### src/rtl/adc_avg_fifo_pkg.sv
// Shared ADC constants and the SAR/averager FSM state type.
package adc_pkg;

  localparam int unsigned ADC_DATA_W     = 12;
  localparam int unsigned ADC_FIFO_DEPTH = 4;

  typedef enum logic {
    sIdle = 1'b0,
    sAcc  = 1'b1
  } adc_state_t;

endpackage

### src/rtl/adc_avg_fifo_if.sv
// Valid/ready stream carrying averaged ADC samples out of the FIFO.
interface adc_avg_fifo_if #(
  parameter int unsigned DATA_W = 12
);

  logic              out_valid;
  logic [DATA_W-1:0] out_data;
  logic              out_ready;

  modport master (output out_valid, output out_data, input out_ready);
  modport slave  (input out_valid, input out_data, output out_ready);

endinterface

### src/rtl/adc_avg_fifo_result_fifo.sv
// First-word-fall-through result FIFO; a push when full is accepted only with a same-edge pop.
module adc_result_fifo
  import adc_pkg::*;
#(
  parameter  int unsigned DATA_W = ADC_DATA_W,
  parameter  int unsigned DEPTH  = ADC_FIFO_DEPTH,
  localparam int unsigned AW     = $clog2(DEPTH),
  localparam int unsigned LW     = AW + 1
) (
  input  logic              clkin,
  input  logic              rst,
  input  logic              push,
  input  logic [DATA_W-1:0] push_data,
  input  logic              pop,
  output logic              full,
  output logic              empty,
  output logic [LW-1:0]     level,
  output logic [DATA_W-1:0] head
);

  localparam logic [AW-1:0] PTR_ONE = AW'(1);
  localparam logic [LW-1:0] LVL_ONE = LW'(1);

  logic [DATA_W-1:0] mem [DEPTH];
  logic [AW-1:0]     wr_ptr;
  logic [AW-1:0]     rd_ptr;
  logic              wr_en;
  logic              rd_en;

  assign full  = (level == LW'(DEPTH));
  assign empty = (level == '0);
  assign wr_en = push && (!full || pop);
  assign rd_en = pop && !empty;
  assign head  = mem[rd_ptr];

  always_ff @(posedge clkin or posedge rst) begin
    if (rst) begin
      for (int unsigned i = 0; i < DEPTH; i++) mem[i] <= '0;
      wr_ptr <= '0;
      rd_ptr <= '0;
      level  <= '0;
    end else begin
      if (wr_en) begin
        mem[wr_ptr] <= push_data;
        wr_ptr      <= wr_ptr + PTR_ONE;
      end
      if (rd_en) rd_ptr <= rd_ptr + PTR_ONE;
      unique case ({wr_en, rd_en})
        2'b10:   level <= level + LVL_ONE;
        2'b01:   level <= level - LVL_ONE;
        default: ;
      endcase
    end
  end

endmodule

### src/rtl/adc_avg_fifo.sv
// Block averager for SAR conversions feeding an output FIFO.
// Define ADC_AVG_ROUND_EN for round-half-up averaging with saturation.
module adc_avg_fifo
  import adc_pkg::*;
#(
  parameter  int unsigned DATA_W     = ADC_DATA_W,
  parameter  int unsigned FIFO_DEPTH = ADC_FIFO_DEPTH,
  localparam int unsigned LW         = $clog2(FIFO_DEPTH) + 1
) (
  input  logic              clkin,
  input  logic              rst,
  input  logic              avg_en,
  input  logic [1:0]        avg_log2,
  input  logic              adc_done,
  input  logic [DATA_W-1:0] result,
  input  logic              ovf_clr,
  output logic [LW-1:0]     fifo_level,
  output logic              ovf,
  adc_avg_fifo_if.master    out
);

  localparam int unsigned SW = DATA_W + 4;

  adc_state_t        state, state_nxt;
  logic              adc_done_q;
  logic [DATA_W+2:0] acc, acc_nxt;
  logic [3:0]        cnt, cnt_nxt;
  logic [1:0]        n_lat, nlat_nxt;

  logic              capture;
  logic              push;
  logic              pop;
  logic              full;
  logic              empty;
  logic [DATA_W+2:0] acc_base;
  logic [3:0]        cnt_base;
  logic [3:0]        cnt_inc;
  logic [1:0]        eff_lat;
  logic [SW-1:0]     sum;
  logic [SW-1:0]     shifted;
  logic [DATA_W-1:0] avg;

  assign capture = adc_done && !adc_done_q;
  assign pop     = out.out_valid && out.out_ready;

  // A block starting in sIdle sees an empty accumulator and the live block size,
  // so the first capture and N=1 share the same completion path.
  assign acc_base = (state == sAcc) ? acc   : '0;
  assign cnt_base = (state == sAcc) ? cnt   : '0;
  assign eff_lat  = (state == sAcc) ? n_lat : avg_log2;
  assign sum      = SW'(acc_base) + SW'(result);
  assign cnt_inc  = cnt_base + 4'd1;

`ifdef ADC_AVG_ROUND_EN
  logic [SW-1:0] rnd;
  assign rnd     = (eff_lat == 2'd0) ? '0 : (SW'(1) << (eff_lat - 2'd1));
  assign shifted = (sum + rnd) >> eff_lat;
`else
  assign shifted = sum >> eff_lat;
`endif
  assign avg = (|shifted[SW-1:DATA_W]) ? '1 : shifted[DATA_W-1:0];

  always_ff @(posedge clkin or posedge rst) begin
    if (rst) state <= sIdle;
    else     state <= state_nxt;
  end

  always_comb begin
    state_nxt = state;
    acc_nxt   = acc;
    cnt_nxt   = cnt;
    nlat_nxt  = n_lat;
    push      = 1'b0;
    if (!avg_en) begin
      if (state == sAcc) begin
        state_nxt = sIdle;
        acc_nxt   = '0;
        cnt_nxt   = '0;
      end
    end else if (capture) begin
      acc_nxt = sum[DATA_W+2:0];
      cnt_nxt = cnt_inc;
      if (state == sIdle) nlat_nxt = avg_log2;
      if (cnt_inc == (4'd1 << eff_lat)) begin
        push      = 1'b1;
        state_nxt = sIdle;
      end else begin
        state_nxt = sAcc;
      end
    end
  end

  always_ff @(posedge clkin or posedge rst) begin
    if (rst) begin
      adc_done_q <= 1'b0;
      acc        <= '0;
      cnt        <= '0;
      n_lat      <= '0;
      ovf        <= 1'b0;
    end else begin
      adc_done_q <= adc_done;
      acc        <= acc_nxt;
      cnt        <= cnt_nxt;
      n_lat      <= nlat_nxt;
      if (push && full && !pop) ovf <= 1'b1;
      else if (ovf_clr)         ovf <= 1'b0;
    end
  end

  adc_result_fifo #(
    .DATA_W (DATA_W),
    .DEPTH  (FIFO_DEPTH)
  ) u_fifo (
    .clkin     (clkin),
    .rst       (rst),
    .push      (push),
    .push_data (avg),
    .pop       (pop),
    .full      (full),
    .empty     (empty),
    .level     (fifo_level),
    .head      (out.out_data)
  );

  assign out.out_valid = !empty;

endmodule

### src/flat_wrapper.sv
// flat-port wrapper written by rule: the top's interface ports become plain ports
module adc_avg_fifo_flat import adc_pkg::*;
#(
  parameter  int unsigned DATA_W     = ADC_DATA_W,
  parameter  int unsigned FIFO_DEPTH = ADC_FIFO_DEPTH,
  localparam int unsigned LW         = $clog2(FIFO_DEPTH) + 1
)
  (clkin, rst, avg_en, avg_log2, adc_done, result, ovf_clr, fifo_level, ovf, out_out_valid, out_out_data, out_out_ready);
  adc_avg_fifo_if #(.DATA_W(DATA_W)) out_i ();
  input  logic clkin;
  input  logic rst;
  input  logic avg_en;
  input  logic [1:0] avg_log2;
  input  logic adc_done;
  input  logic [DATA_W-1:0] result;
  input  logic ovf_clr;
  output logic [LW-1:0] fifo_level;
  output logic ovf;
  output wire logic [$bits(out_i.out_valid)-1:0] out_out_valid;
  output wire logic [$bits(out_i.out_data)-1:0] out_out_data;
  input wire logic [$bits(out_i.out_ready)-1:0] out_out_ready;
  assign out_out_valid = out_i.out_valid;
  assign out_out_data = out_i.out_data;
  assign out_i.out_ready = out_out_ready;
  adc_avg_fifo #(.DATA_W(DATA_W), .FIFO_DEPTH(FIFO_DEPTH)) u_core (.clkin(clkin), .rst(rst), .avg_en(avg_en), .avg_log2(avg_log2), .adc_done(adc_done), .result(result), .ovf_clr(ovf_clr), .fifo_level(fifo_level), .ovf(ovf), .out(out_i));
endmodule
### config.mk
export PLATFORM = ihp-sg13g2
export DESIGN_NAME = adc_avg_fifo_flat
export DESIGN_NICKNAME = d
export VERILOG_FILES = /design/src/rtl/adc_avg_fifo_pkg.sv /design/src/rtl/adc_avg_fifo_if.sv /design/src/rtl/adc_avg_fifo_result_fifo.sv /design/src/rtl/adc_avg_fifo.sv /design/src/flat_wrapper.sv
export SDC_FILE = /design/constraint.sdc
export NUM_CORES = 1
export LEC_CHECK = 0
export BUFFER_PORTS_ARGS = -buffer_cell sg13g2_buf_1
export CAP_MARGIN = 20
export CORE_ASPECT_RATIO = 0.7
export CORE_MARGIN = 22
export CORE_UTILIZATION = 62
export DETAILED_ROUTE_END_ITERATION = 10
export HOLD_SLACK_MARGIN = 0.1
export MAX_ROUTING_LAYER = Metal4
export PLACE_DENSITY = 0.93
export SYNTH_ARGS = -nofsm -noshare
export SYNTH_HDL_FRONTEND = slang
export SYNTH_HIERARCHICAL = 1
export SYNTH_SLANG_ARGS = --single-unit
### constraint.sdc
create_clock -name clkin -period 2.9 [get_ports clkin]
set_clock_uncertainty 0.05 [all_clocks]
set_input_delay 0.58 -clock clkin [delete_from_list [all_inputs] [get_ports clkin]]
set_output_delay 0.58 -clock clkin [all_outputs]
set_load 0.05 [all_outputs]
==> results of run 1 <==
## kinds of logic after synthesis
kind of cell,share of synthesized area (%)
multiplexers,15.0
XOR/XNOR,4.49
AND/OR/NAND/NOR,20.1
buffers and inverters,8.50
flip-flops,38.7
AO/OA/AOI/OAI,13.3
## flip-flops by register name, indices dropped and copies added, names as in the netlist
name,count
u_core/u_fifo/mem,48
u_core/acc,15
u_core/cnt,4
u_core/u_fifo/level,3
u_core/n_lat,2
u_core/u_fifo/rd_ptr,2
u_core/u_fifo/wr_ptr,2
u_core/adc_done_q,1
u_core/ovf,1
u_core/state,1
## per-stage QoR
stage | hold WS (ns) | std cells | util, %
floorplan | 0.230 | 610 | -
global placement | 0.237 | 649 | 64.6
detailed placement | 0.245 | 649 | 64.6
CTS | 0.250 | 667 | 69.5
global route | 0.274 | 667 | 69.5
finish | 0.243 | 667 | 69.5
## layout make-up
| cell class | count | area (µm²) |
|---|---|---|
| inverter | 24 | 131 |
| timing repair buffer | 95 | 708 |
| clock buffer | 17 | 749 |
| multi-input combinational | 451 | 5290 |
| clock inverter | 1 | 5.44 |
| fill | 686 | 4730 |
| sequential | 79 | 3870 |
## path summary, 6_finish.rpt
| path | startpoint | end | slack [ns] | cells after the start |
|---|---|---|---|---|
| setup / recovery | u_core/state$_DFFE_PP0P_ | u_core/u_fifo/mem[5]$_DFFE_PP0P_ | 0.20 | 11 |
| hold / removal | u_core/ovf$_DFFE_PP0P_ | u_core/ovf$_DFFE_PP0P_ | 0.24 | 2 |
| setup reg to reg | u_core/state$_DFFE_PP0P_ | u_core/u_fifo/mem[5]$_DFFE_PP0P_ | 0.20 | 11 |
| hold reg to reg | u_core/ovf$_DFFE_PP0P_ | u_core/ovf$_DFFE_PP0P_ | 0.24 | 2 |
| max in group asynchronous | rst | u_core/u_fifo/mem[23]$_DFFE_PP0P_ | 1.46 | 5 |
| min in group asynchronous | rst | u_core/u_fifo/rd_ptr[1]$_DFFE_PP0P_ | 0.55 | 2 |
## cell usage after synthesis, types with 2 or more instances
cell,number,area share [%]
nor2b_1,12,1.1
mux2_2,3,0.60
nor2_1,32,2.3
dfrbpq_1,79,39
or2_1,4,0.36
nand2_1,61,4.4
xnor2_1,21,3.0
nor3_1,8,0.72
a221oi_1,11,1.6
a21oi_1,30,2.7
xor2_1,10,1.4
a22oi_1,16,1.7
a21o_1,14,1.8
nand3b_1,13,1.6
o21ai_1,57,5.2
nand2b_1,20,1.8
nor2_2,2,0.22
mux4_1,12,4.6
nand3_1,22,2.0
nor2b_2,4,0.51
or4_1,3,0.43
nor4_1,4,0.43
buf_2,6,0.54
buf_8,14,3.3
a21oi_2,2,0.29
mux2_1,54,9.8
nand4_1,10,1.1
buf_1,30,2.2
or4_2,2,0.33
and2_1,11,1.0
inv_1,24,1.3
and3_1,6,0.76
buf_4,5,0.72
## worst max-delay path: stages (launching register included)
cell	delay, ns
dfrbpq_1	0.30
buf_1	0.21
nand2_1	0.10
xnor2_1	0.19
or4_2	0.29
nand4_1	0.10
nand4_1	0.36
a21o_1	0.20
a22oi_1	0.25
buf_8	0.16
nand4_1	0.21
mux2_1	0.17
## power groups by stage
stage / clock network, mW / registers [mW] / logic [mW]
final: 1.18 / 1.89 / 0.694
after global routing: 1.24 / 1.90 / 0.746
after CTS: 1.19 / 1.89 / 0.691
after detailed placement: 0 / 1.90 / 0.682
after global placement: 0 / 1.88 / 0.652
after floorplan: 0 / 1.85 / 0.578
## layer usage
| layer | vias to the layer above | GRT usage, % | share of wire (%) |
|---|---|---|---|
| Metal1 | 2324 | - | - |
| Metal2 | 2264 | 23.5 | 51 |
| Metal3 | 195 | 14.3 | 44 |
| Metal4 | 0 | 0.0314 | 4.4 |
| Metal5 | - | - | 0 |
==> impl_metrics.toml, run 1 <==
[routing]
drc = 0
dr_total_vias = 4783
wl_metal4_um = 876
ant_nets = 0
vias_per_cell = 7.17
wl_per_cell_um = 29.6
wl_metal3_um = 8740
drtIter0Drc = 435
finalWirelength_um = 19700
first_pass_iters = 4
wl_metal2_um = 10100

[power_and_ir_drop]
peakVddDrop_mv = 4.97
clock_power_share_pct = 31.3
p_leak_nw = 370
powerDensity_nw_per_um2 = 350
sw_frac_of_total_pct = 23.0
switchingPower_mw = 0.866
p_total_mw = 3.76
seqPwrFrac_pct = 50.2
intPower_mw = 2.90
p_comb_share_pct = 18.4

[cts]
cts_setup_buffers = 0
cts_tree = "built"
cts_max_level = 4
clkTransAtPathRegs_ns = 0.03
cts.sinks = 79
numCtsBuffers = 17
clock_path_buffers = 2
cts-root-buf = "buf_8"
cts_resized = 0
cts-hold-fix-buffers = 0
insertion_delay_ns = 0.30

[worst_setup_path]
cp_max_fo = 8
startpoint_type = "flip-flop"
endpoint_kind = "flip-flop"
worstPathRequired_ns = 3.03
critPathKind = "reg -> reg"
arrival_ns = 2.83

[finish]
synthToLayoutAreaGrowth_pct = 7.41
final_common_cell = "buf_1"
num_antenna_cells = 0
design_area_um2 = 10800
nets = 688
final_cell_mix = "buf_1 (93), dfrbpq_1 (79), nand2_1 (61)"
drive_gt1_share_pct = 5.70

[timing]
setup_ws_ns = 0.199
period_share_pct = 93.1
worstMarginPinSlew_ns = 0.425
finalSetupTns_ns = 0
relSlewSlack_pct = 83.1
rsz0062_at_grt = "false"
setup-violations-final = 0
slew_violations = 0
hold_viol = 0
fmax_mhz = 370
drv_fanout = 1
min_period_ns = 2.70

[status]
outcome = "finished, violations left"
violations = "max-fanout violations"

[yosys]
avgSynthCellArea_um2 = 16.4
syn-num-nets = 630
synth_top_flop_cell = "dfrbpq_1"
ys_types = 41
syn_area_um2 = 10000
netlist_instances = 610
ys_seq_elements = 79
ys_seq_area_share_pct = 38.7
yosys_warnings = 5

[job]
maxCapViolCount = 0

[min_path]
hold_path.class = "reg -> reg"

[place]
place_area_um2 = 10000
finalWeightedCongestion = 0.617
place_hpwl_um = 15000
io_buffer_count = 36
pre_cts_slack_ns = 0.0240

[die]
start_util_pct = 64.7
core_area_um2 = 15500
io_pins = 37
tap_cells = 0
die_y_um = 150
die-area_um2 = 29400
die_w_um = 196
rows = 27

[global_route]
gr-total-overflow = 0
grt_pass1_vias = 4802
gr-usage-all-layers_pct = 12.8
grt_pass1_wl_um = 31500
grt_antenna_before_repair = 0
grt_max_degree = 17
No activity file was read; power rests on OpenSTA's default activity.
==> inputs of run 2 (changes only) <==
- CORE_MARGIN: 22 -> 20
- HOLD_SLACK_MARGIN: 0.1 -> unset
- SYNTH_HIERARCHICAL: 1 -> unset
==> impl_metrics.toml, run 2 <==
[yosys]
ys_types = 35
netlist_instances = 688
yosys-top-cells-area = "dfrbpq_1 (37%), mux4_1 (6.5%), mux2_1 (5.9%), o21ai_1 (4.7%), nand2_1 (4.4%)"
ys_seq_elements = 79
yosys_warnings = 1
yosys.area.top_type = "dfrbpq_1"
synthTopCellsByCount = "dfrbpq_1 (79), nand2_1 (63), o21ai_1 (54)"
yosysMostFrequentCell = "dfrbpq_1"
synth_top_flop_cell = "dfrbpq_1"
syn_area_um2 = 10500
synth_top_area_share_pct = 36.9
ys_seq_area_share_pct = 36.9
avgSynthCellArea_um2 = 15.3
syn-num-nets = 708

[worst_setup_path]
arrival_ns = 2.85
worstPathRequired_ns = 3.00
critPathKind = "in -> reg"
endpoint_kind = "flip-flop"
cp_max_fo = 8
startpoint_type = "primary input"

[routing]
vias_per_cell = 7.85
ant_nets = 0
dr_total_vias = 5861
finalWirelength_um = 24100
drc = 0
drtIter0Drc = 712
first_pass_iters = 4
wl_per_cell_um = 32.3

[finish]
fillers = 705
nets = 768
max_flop_register = "u_core.u_fifo.mem"
final_cell_mix = "buf_1 (106), dfrbpq_1 (79), nand2_1 (63)"
largest_reg_flops = 48
reg_top3 = "u_core.u_fifo.mem: 48 flops, u_core.acc: 15 flops, u_core.cnt: 4 flops"
design_area_um2 = 11400
drive_gt1_share_pct = 3.61
final_common_cell = "buf_1"
num_antenna_cells = 0
synthToLayoutAreaGrowth_pct = 8.45
final_core_util_pct = 69.4

[power_and_ir_drop]
seqPwrFrac_pct = 46.5
p_comb_share_pct = 26.3
p_total_mw = 4.37
sw_frac_of_total_pct = 27.8
peakVddDrop_mv = 2.54
p_leak_nw = 397
switchingPower_mw = 1.21
intPower_mw = 3.15
clock_power_share_pct = 27.2
powerDensity_nw_per_um2 = 384

[die]
die_w_um = 196
core_area_um2 = 16400
die-area_um2 = 29100
io_pins = 37
tap_cells = 0
start_util_pct = 64.0
rows = 28
die_y_um = 149

[timing]
hold_viol = 0
worstMarginPinSlew_ns = 0.477
period_share_pct = 94.8
rsz0062_at_grt = "false"
slew_violations = 0
setup-violations-final = 0
drv_fanout = 1
min_period_ns = 2.75
setup_ws_ns = 0.151
relSlewSlack_pct = 81.0
finalSetupTns_ns = 0
fmax_mhz = 364

[global_route]
grt_pass1_wl_um = 37700
gr-usage-all-layers_pct = 15.6
grt_antenna_before_repair = 0
grt_pass1_vias = 5563
gr-total-overflow = 0
grt_max_degree = 17

[min_path]
hold_path.class = "reg -> reg"

[cts]
numCtsBuffers = 17
clock_path_buffers = 2
cts_resized = 0
insertion_delay_ns = 0.30
clkTransAtPathRegs_ns = 0.03
cts-root-buf = "buf_8"
cts.sinks = 79
cts_setup_buffers = 0
cts-hold-fix-buffers = 0
cts_tree = "built"
cts_max_level = 4

[place]
place_hpwl_um = 17700
place_area_um2 = 10600
pre_cts_slack_ns = 0.0714
io_buffer_count = 36
finalWeightedCongestion = 0.689

[status]
outcome = "finished, violations left"
violations = "max-fanout violations"

[job]
maxCapViolCount = 0
run 2: changes by cell type after synthesis, moves of 11 or more:
cell,delta
buf_2,+11
inv_1,+22
a221oi_1,+14
mux2_1,-20
a22oi_1,+23
nor2_1,+16
run 2: critical path, stage by stage:
cell	delay [ns]
buf_1	0.14
nand3_1	0.19
a221oi_1	0.37
nand4_1	0.23
nand3_1	0.20
buf_2	0.15
nand4_1	0.17
nand2b_1	0.16
a22oi_1	0.24
buf_2	0.19
and2_1	0.12
a22oi_1	0.10
run 2: layout make-up:
class | instances | area (µm²) | area share, %
repair buffers | 109 | 797 | 7.00
inverters | 48 | 265 | 2.33
clock inverters | 1 | 5.44 | 0.0478
flip-flops and latches | 79 | 3870 | 34.0
clock buffers | 17 | 749 | 6.58
multi-input cells | 493 | 5700 | 50.1
run 2: cell families after synthesis:
kind of cell,share of synthesized area (%)
AO/OA/AOI/OAI,17.0
XOR/XNOR,3.87
buffers and inverters,8.85
flip-flops,36.9
multiplexers,12.4
AND/OR/NAND/NOR,21.0
run 2: final timing paths:
kind / endpoint / slack [ns] / cells after the start / from
min: u_core.u_fifo.mem[46]$_DFFE_PP0P_ / 0.25 / 2 / u_core.u_fifo.mem[46]$_DFFE_PP0P_
min reg2reg: u_core.u_fifo.mem[46]$_DFFE_PP0P_ / 0.25 / 2 / u_core.u_fifo.mem[46]$_DFFE_PP0P_
max reg2reg: u_core.u_fifo.mem[10]$_DFFE_PP0P_ / 0.20 / 12 / u_core.state$_DFFE_PP0P_
min in group asynchronous: u_core.u_fifo.mem[32]$_DFFE_PP0P_ / 0.65 / 3 / rst
max in group asynchronous: u_core.acc[14]$_DFFE_PP0P_ / 1.61 / 5 / rst
max: u_core.u_fifo.mem[32]$_DFFE_PP0P_ / 0.15 / 12 / result[0]
run 2: power groups by stage:
stage	registers (mW)	logic [mW]	clock network [mW]
detailed placement	2.03	1.11	0
finish	2.03	1.15	1.19
floorplan	1.95	0.926	0
global placement	2.00	1.07	0
global route	2.05	1.22	1.24
CTS	2.02	1.14	1.20
run 2: per-stage QoR:
step	hold slack (ns)	cells
6_report	0.251	747
4_1_cts	0.243	747
3_3_place_gp	0.222	729
5_1_grt	0.267	747
2_1_floorplan	0.212	688
3_5_place_dp	0.238	729
run 2: per-layer routing:
layer | GRT usage, % | up-vias | wire (µm)
Metal3 | 17.0 | 495 | 10700
Metal5 | - | - | 0
Metal4 | 1.07 | 0 | 2550
Metal1 | - | 2640 | -
Metal2 | 28.3 | 2726 | 10800
==> inputs of run 3 (changes only) <==
- clock period: 2.9 -> 3.1 ns (I/O delays scaled with it)
==> impl_metrics.toml, run 3 (synthesis gave the netlist of run 2 again) <==
[cts]
clock_path_buffers = 2
cts-root-buf = "buf_8"
insertion_delay_ns = 0.29
clkTransAtPathRegs_ns = 0.03
cts_resized = 0
cts.sinks = 79
cts-hold-fix-buffers = 0
cts_tree = "built"
cts_max_level = 4
cts_setup_buffers = 0
numCtsBuffers = 17

[worst_setup_path]
endpoint = "u_core.u_fifo.mem[8]$_DFFE_PP0P_"
reg2reg_slack_ns = 0.50
cp_num_cells = 13
slowest_stage = "a22oi_1"
max_stage_delay_ns = 0.24
crit_family = "simple AND/OR/NAND/NOR gates"
worstPathRequired_ns = 3.19
reg2reg_depth = 12
crit_chain = "buf_1 -> nand3_1 -> a221oi_1 -> buf_1 -> nand4_1 -> nand3_1 -> buf_1 -> nand4_1 -> nand2b_1 -> a22oi_1 -> buf_1 -> and2_1 -> a22oi_1"
startpoint_type = "primary input"
path_common_cell = "buf_1"
r2r_end = "u_core.u_fifo.mem[20]$_DFFE_PP0P_"
cp_max_fo = 8
r2r_start = "u_core.state$_DFFE_PP0P_"
endpoint_kind = "flip-flop"
critPathBufInv = 4
arrival_ns = 2.88
crit_start = "result[0]"
critPathKind = "in -> reg"

[routing]
vias_per_cell = 7.89
drc = 0
drtIter0Drc = 747
first_pass_iters = 5
finalWirelength_um = 24600
wl_per_cell_um = 33.2
ant_nets = 0
dr_total_vias = 5847

[timing]
min_period_ns = 2.78
worstMarginPinSlew_ns = 0.490
period_share_pct = 89.8
fmax_mhz = 359
setup_ws_ns = 0.318
hold_viol = 0
relSlewSlack_pct = 80.5
hold_ws_ns = 0.241
rsz0062_at_grt = "false"
finalSetupTns_ns = 0
slew_violations = 0
setup-violations-final = 0
drv_fanout = 1

[finish]
final_core_util_pct = 69.1
final_cells = 741
num_antenna_cells = 0
max_flop_register = "u_core.u_fifo.mem"
drive_gt1_share_pct = 3.37
final_cell_mix = "buf_1 (102), dfrbpq_1 (79), nand2_1 (63)"
design_area_um2 = 11300
synthToLayoutAreaGrowth_pct = 8.00
reg_top3 = "u_core.u_fifo.mem: 48 flops, u_core.acc: 15 flops, u_core.cnt: 4 flops"
nets = 762
final_common_cell = "buf_1"
largest_reg_flops = 48

[die]
core_area_um2 = 16400
rows = 28
start_util_pct = 64.0
die_y_um = 149
die-area_um2 = 29100
tap_cells = 0
die_w_um = 196
io_pins = 37

[power_and_ir_drop]
peakVddDrop_mv = 3.66
powerDensity_nw_per_um2 = 361
p_total_mw = 4.09
p_leak_nw = 401

[global_route]
gr-total-overflow = 0
grt_max_degree = 17
grt_pass1_wl_um = 38400
grt_antenna_before_repair = 0
grt_pass1_vias = 5554
gr-usage-all-layers_pct = 15.8

[place]
place_area_um2 = 10600
place_inst = 723
place_hpwl_um = 17300
finalWeightedCongestion = 0.597
pre_cts_slack_ns = 0.144
io_buffer_count = 36

[min_path]
hold_path.class = "reg -> reg"

[job]
maxCapViolCount = 0

[status]
outcome = "finished, violations left"
violations = "max-fanout violations"
## run 3: changes by cell type in the layout (fill, tap and decap cells not counted)
| cell | delta |
|---|---|
| buf_1 | -4 |
| buf_2 | -2 |
## run 3: how the worst min path moves through the flow
stage / cells after the start / to / slack (ns) / from
floorplan: 2 / u_core.u_fifo.mem[26]$_DFFE_PP0P_ / 0.21 / u_core.u_fifo.mem[26]$_DFFE_PP0P_
global placement: 2 / u_core.u_fifo.mem[46]$_DFFE_PP0P_ / 0.22 / u_core.u_fifo.mem[46]$_DFFE_PP0P_
detailed placement: 2 / u_core.u_fifo.mem[2]$_DFFE_PP0P_ / 0.24 / u_core.u_fifo.mem[2]$_DFFE_PP0P_
CTS: 2 / u_core.u_fifo.mem[2]$_DFFE_PP0P_ / 0.24 / u_core.u_fifo.mem[2]$_DFFE_PP0P_
global route: 2 / u_core.acc[8]$_DFFE_PP0P_ / 0.25 / u_core.acc[8]$_DFFE_PP0P_
finish: 2 / u_core.acc[8]$_DFFE_PP0P_ / 0.24 / u_core.acc[8]$_DFFE_PP0P_
## run 3: final cells by class
| type | instances | area, µm² |
|---|---|---|
| inverter | 48 | 265 |
| clock buffer | 17 | 749 |
| multi-input combinational | 493 | 5700 |
| sequential | 79 | 3870 |
| clock inverter | 1 | 5.44 |
| fill | 699 | 5070 |
| timing repair buffer | 103 | 749 |
## run 3: per-layer routing
layer / track usage [%] / wire length [µm] / share of wire (%) / up-vias
Metal1: - / - / - / 2620
Metal3: 15.9 / 10200 / 42 / 506
Metal2: 29.4 / 11300 / 46 / 2721
Metal4: 1.89 / 3050 / 12 / 0
Metal5: - / 0 / 0 / -
## run 3: where the power goes
group          internal [mW]  switching, mW  total [mW]
clock network          0.772          0.347        1.12
logic                  0.440          0.630        1.07
registers               1.73          0.164        1.90
## run 3: tightest hold or removal path, cell delays in order (launching register included)
cell and delay, ns:
dfrbpq_1 0.18, nand2_1 0.04, o21ai_1 0.04
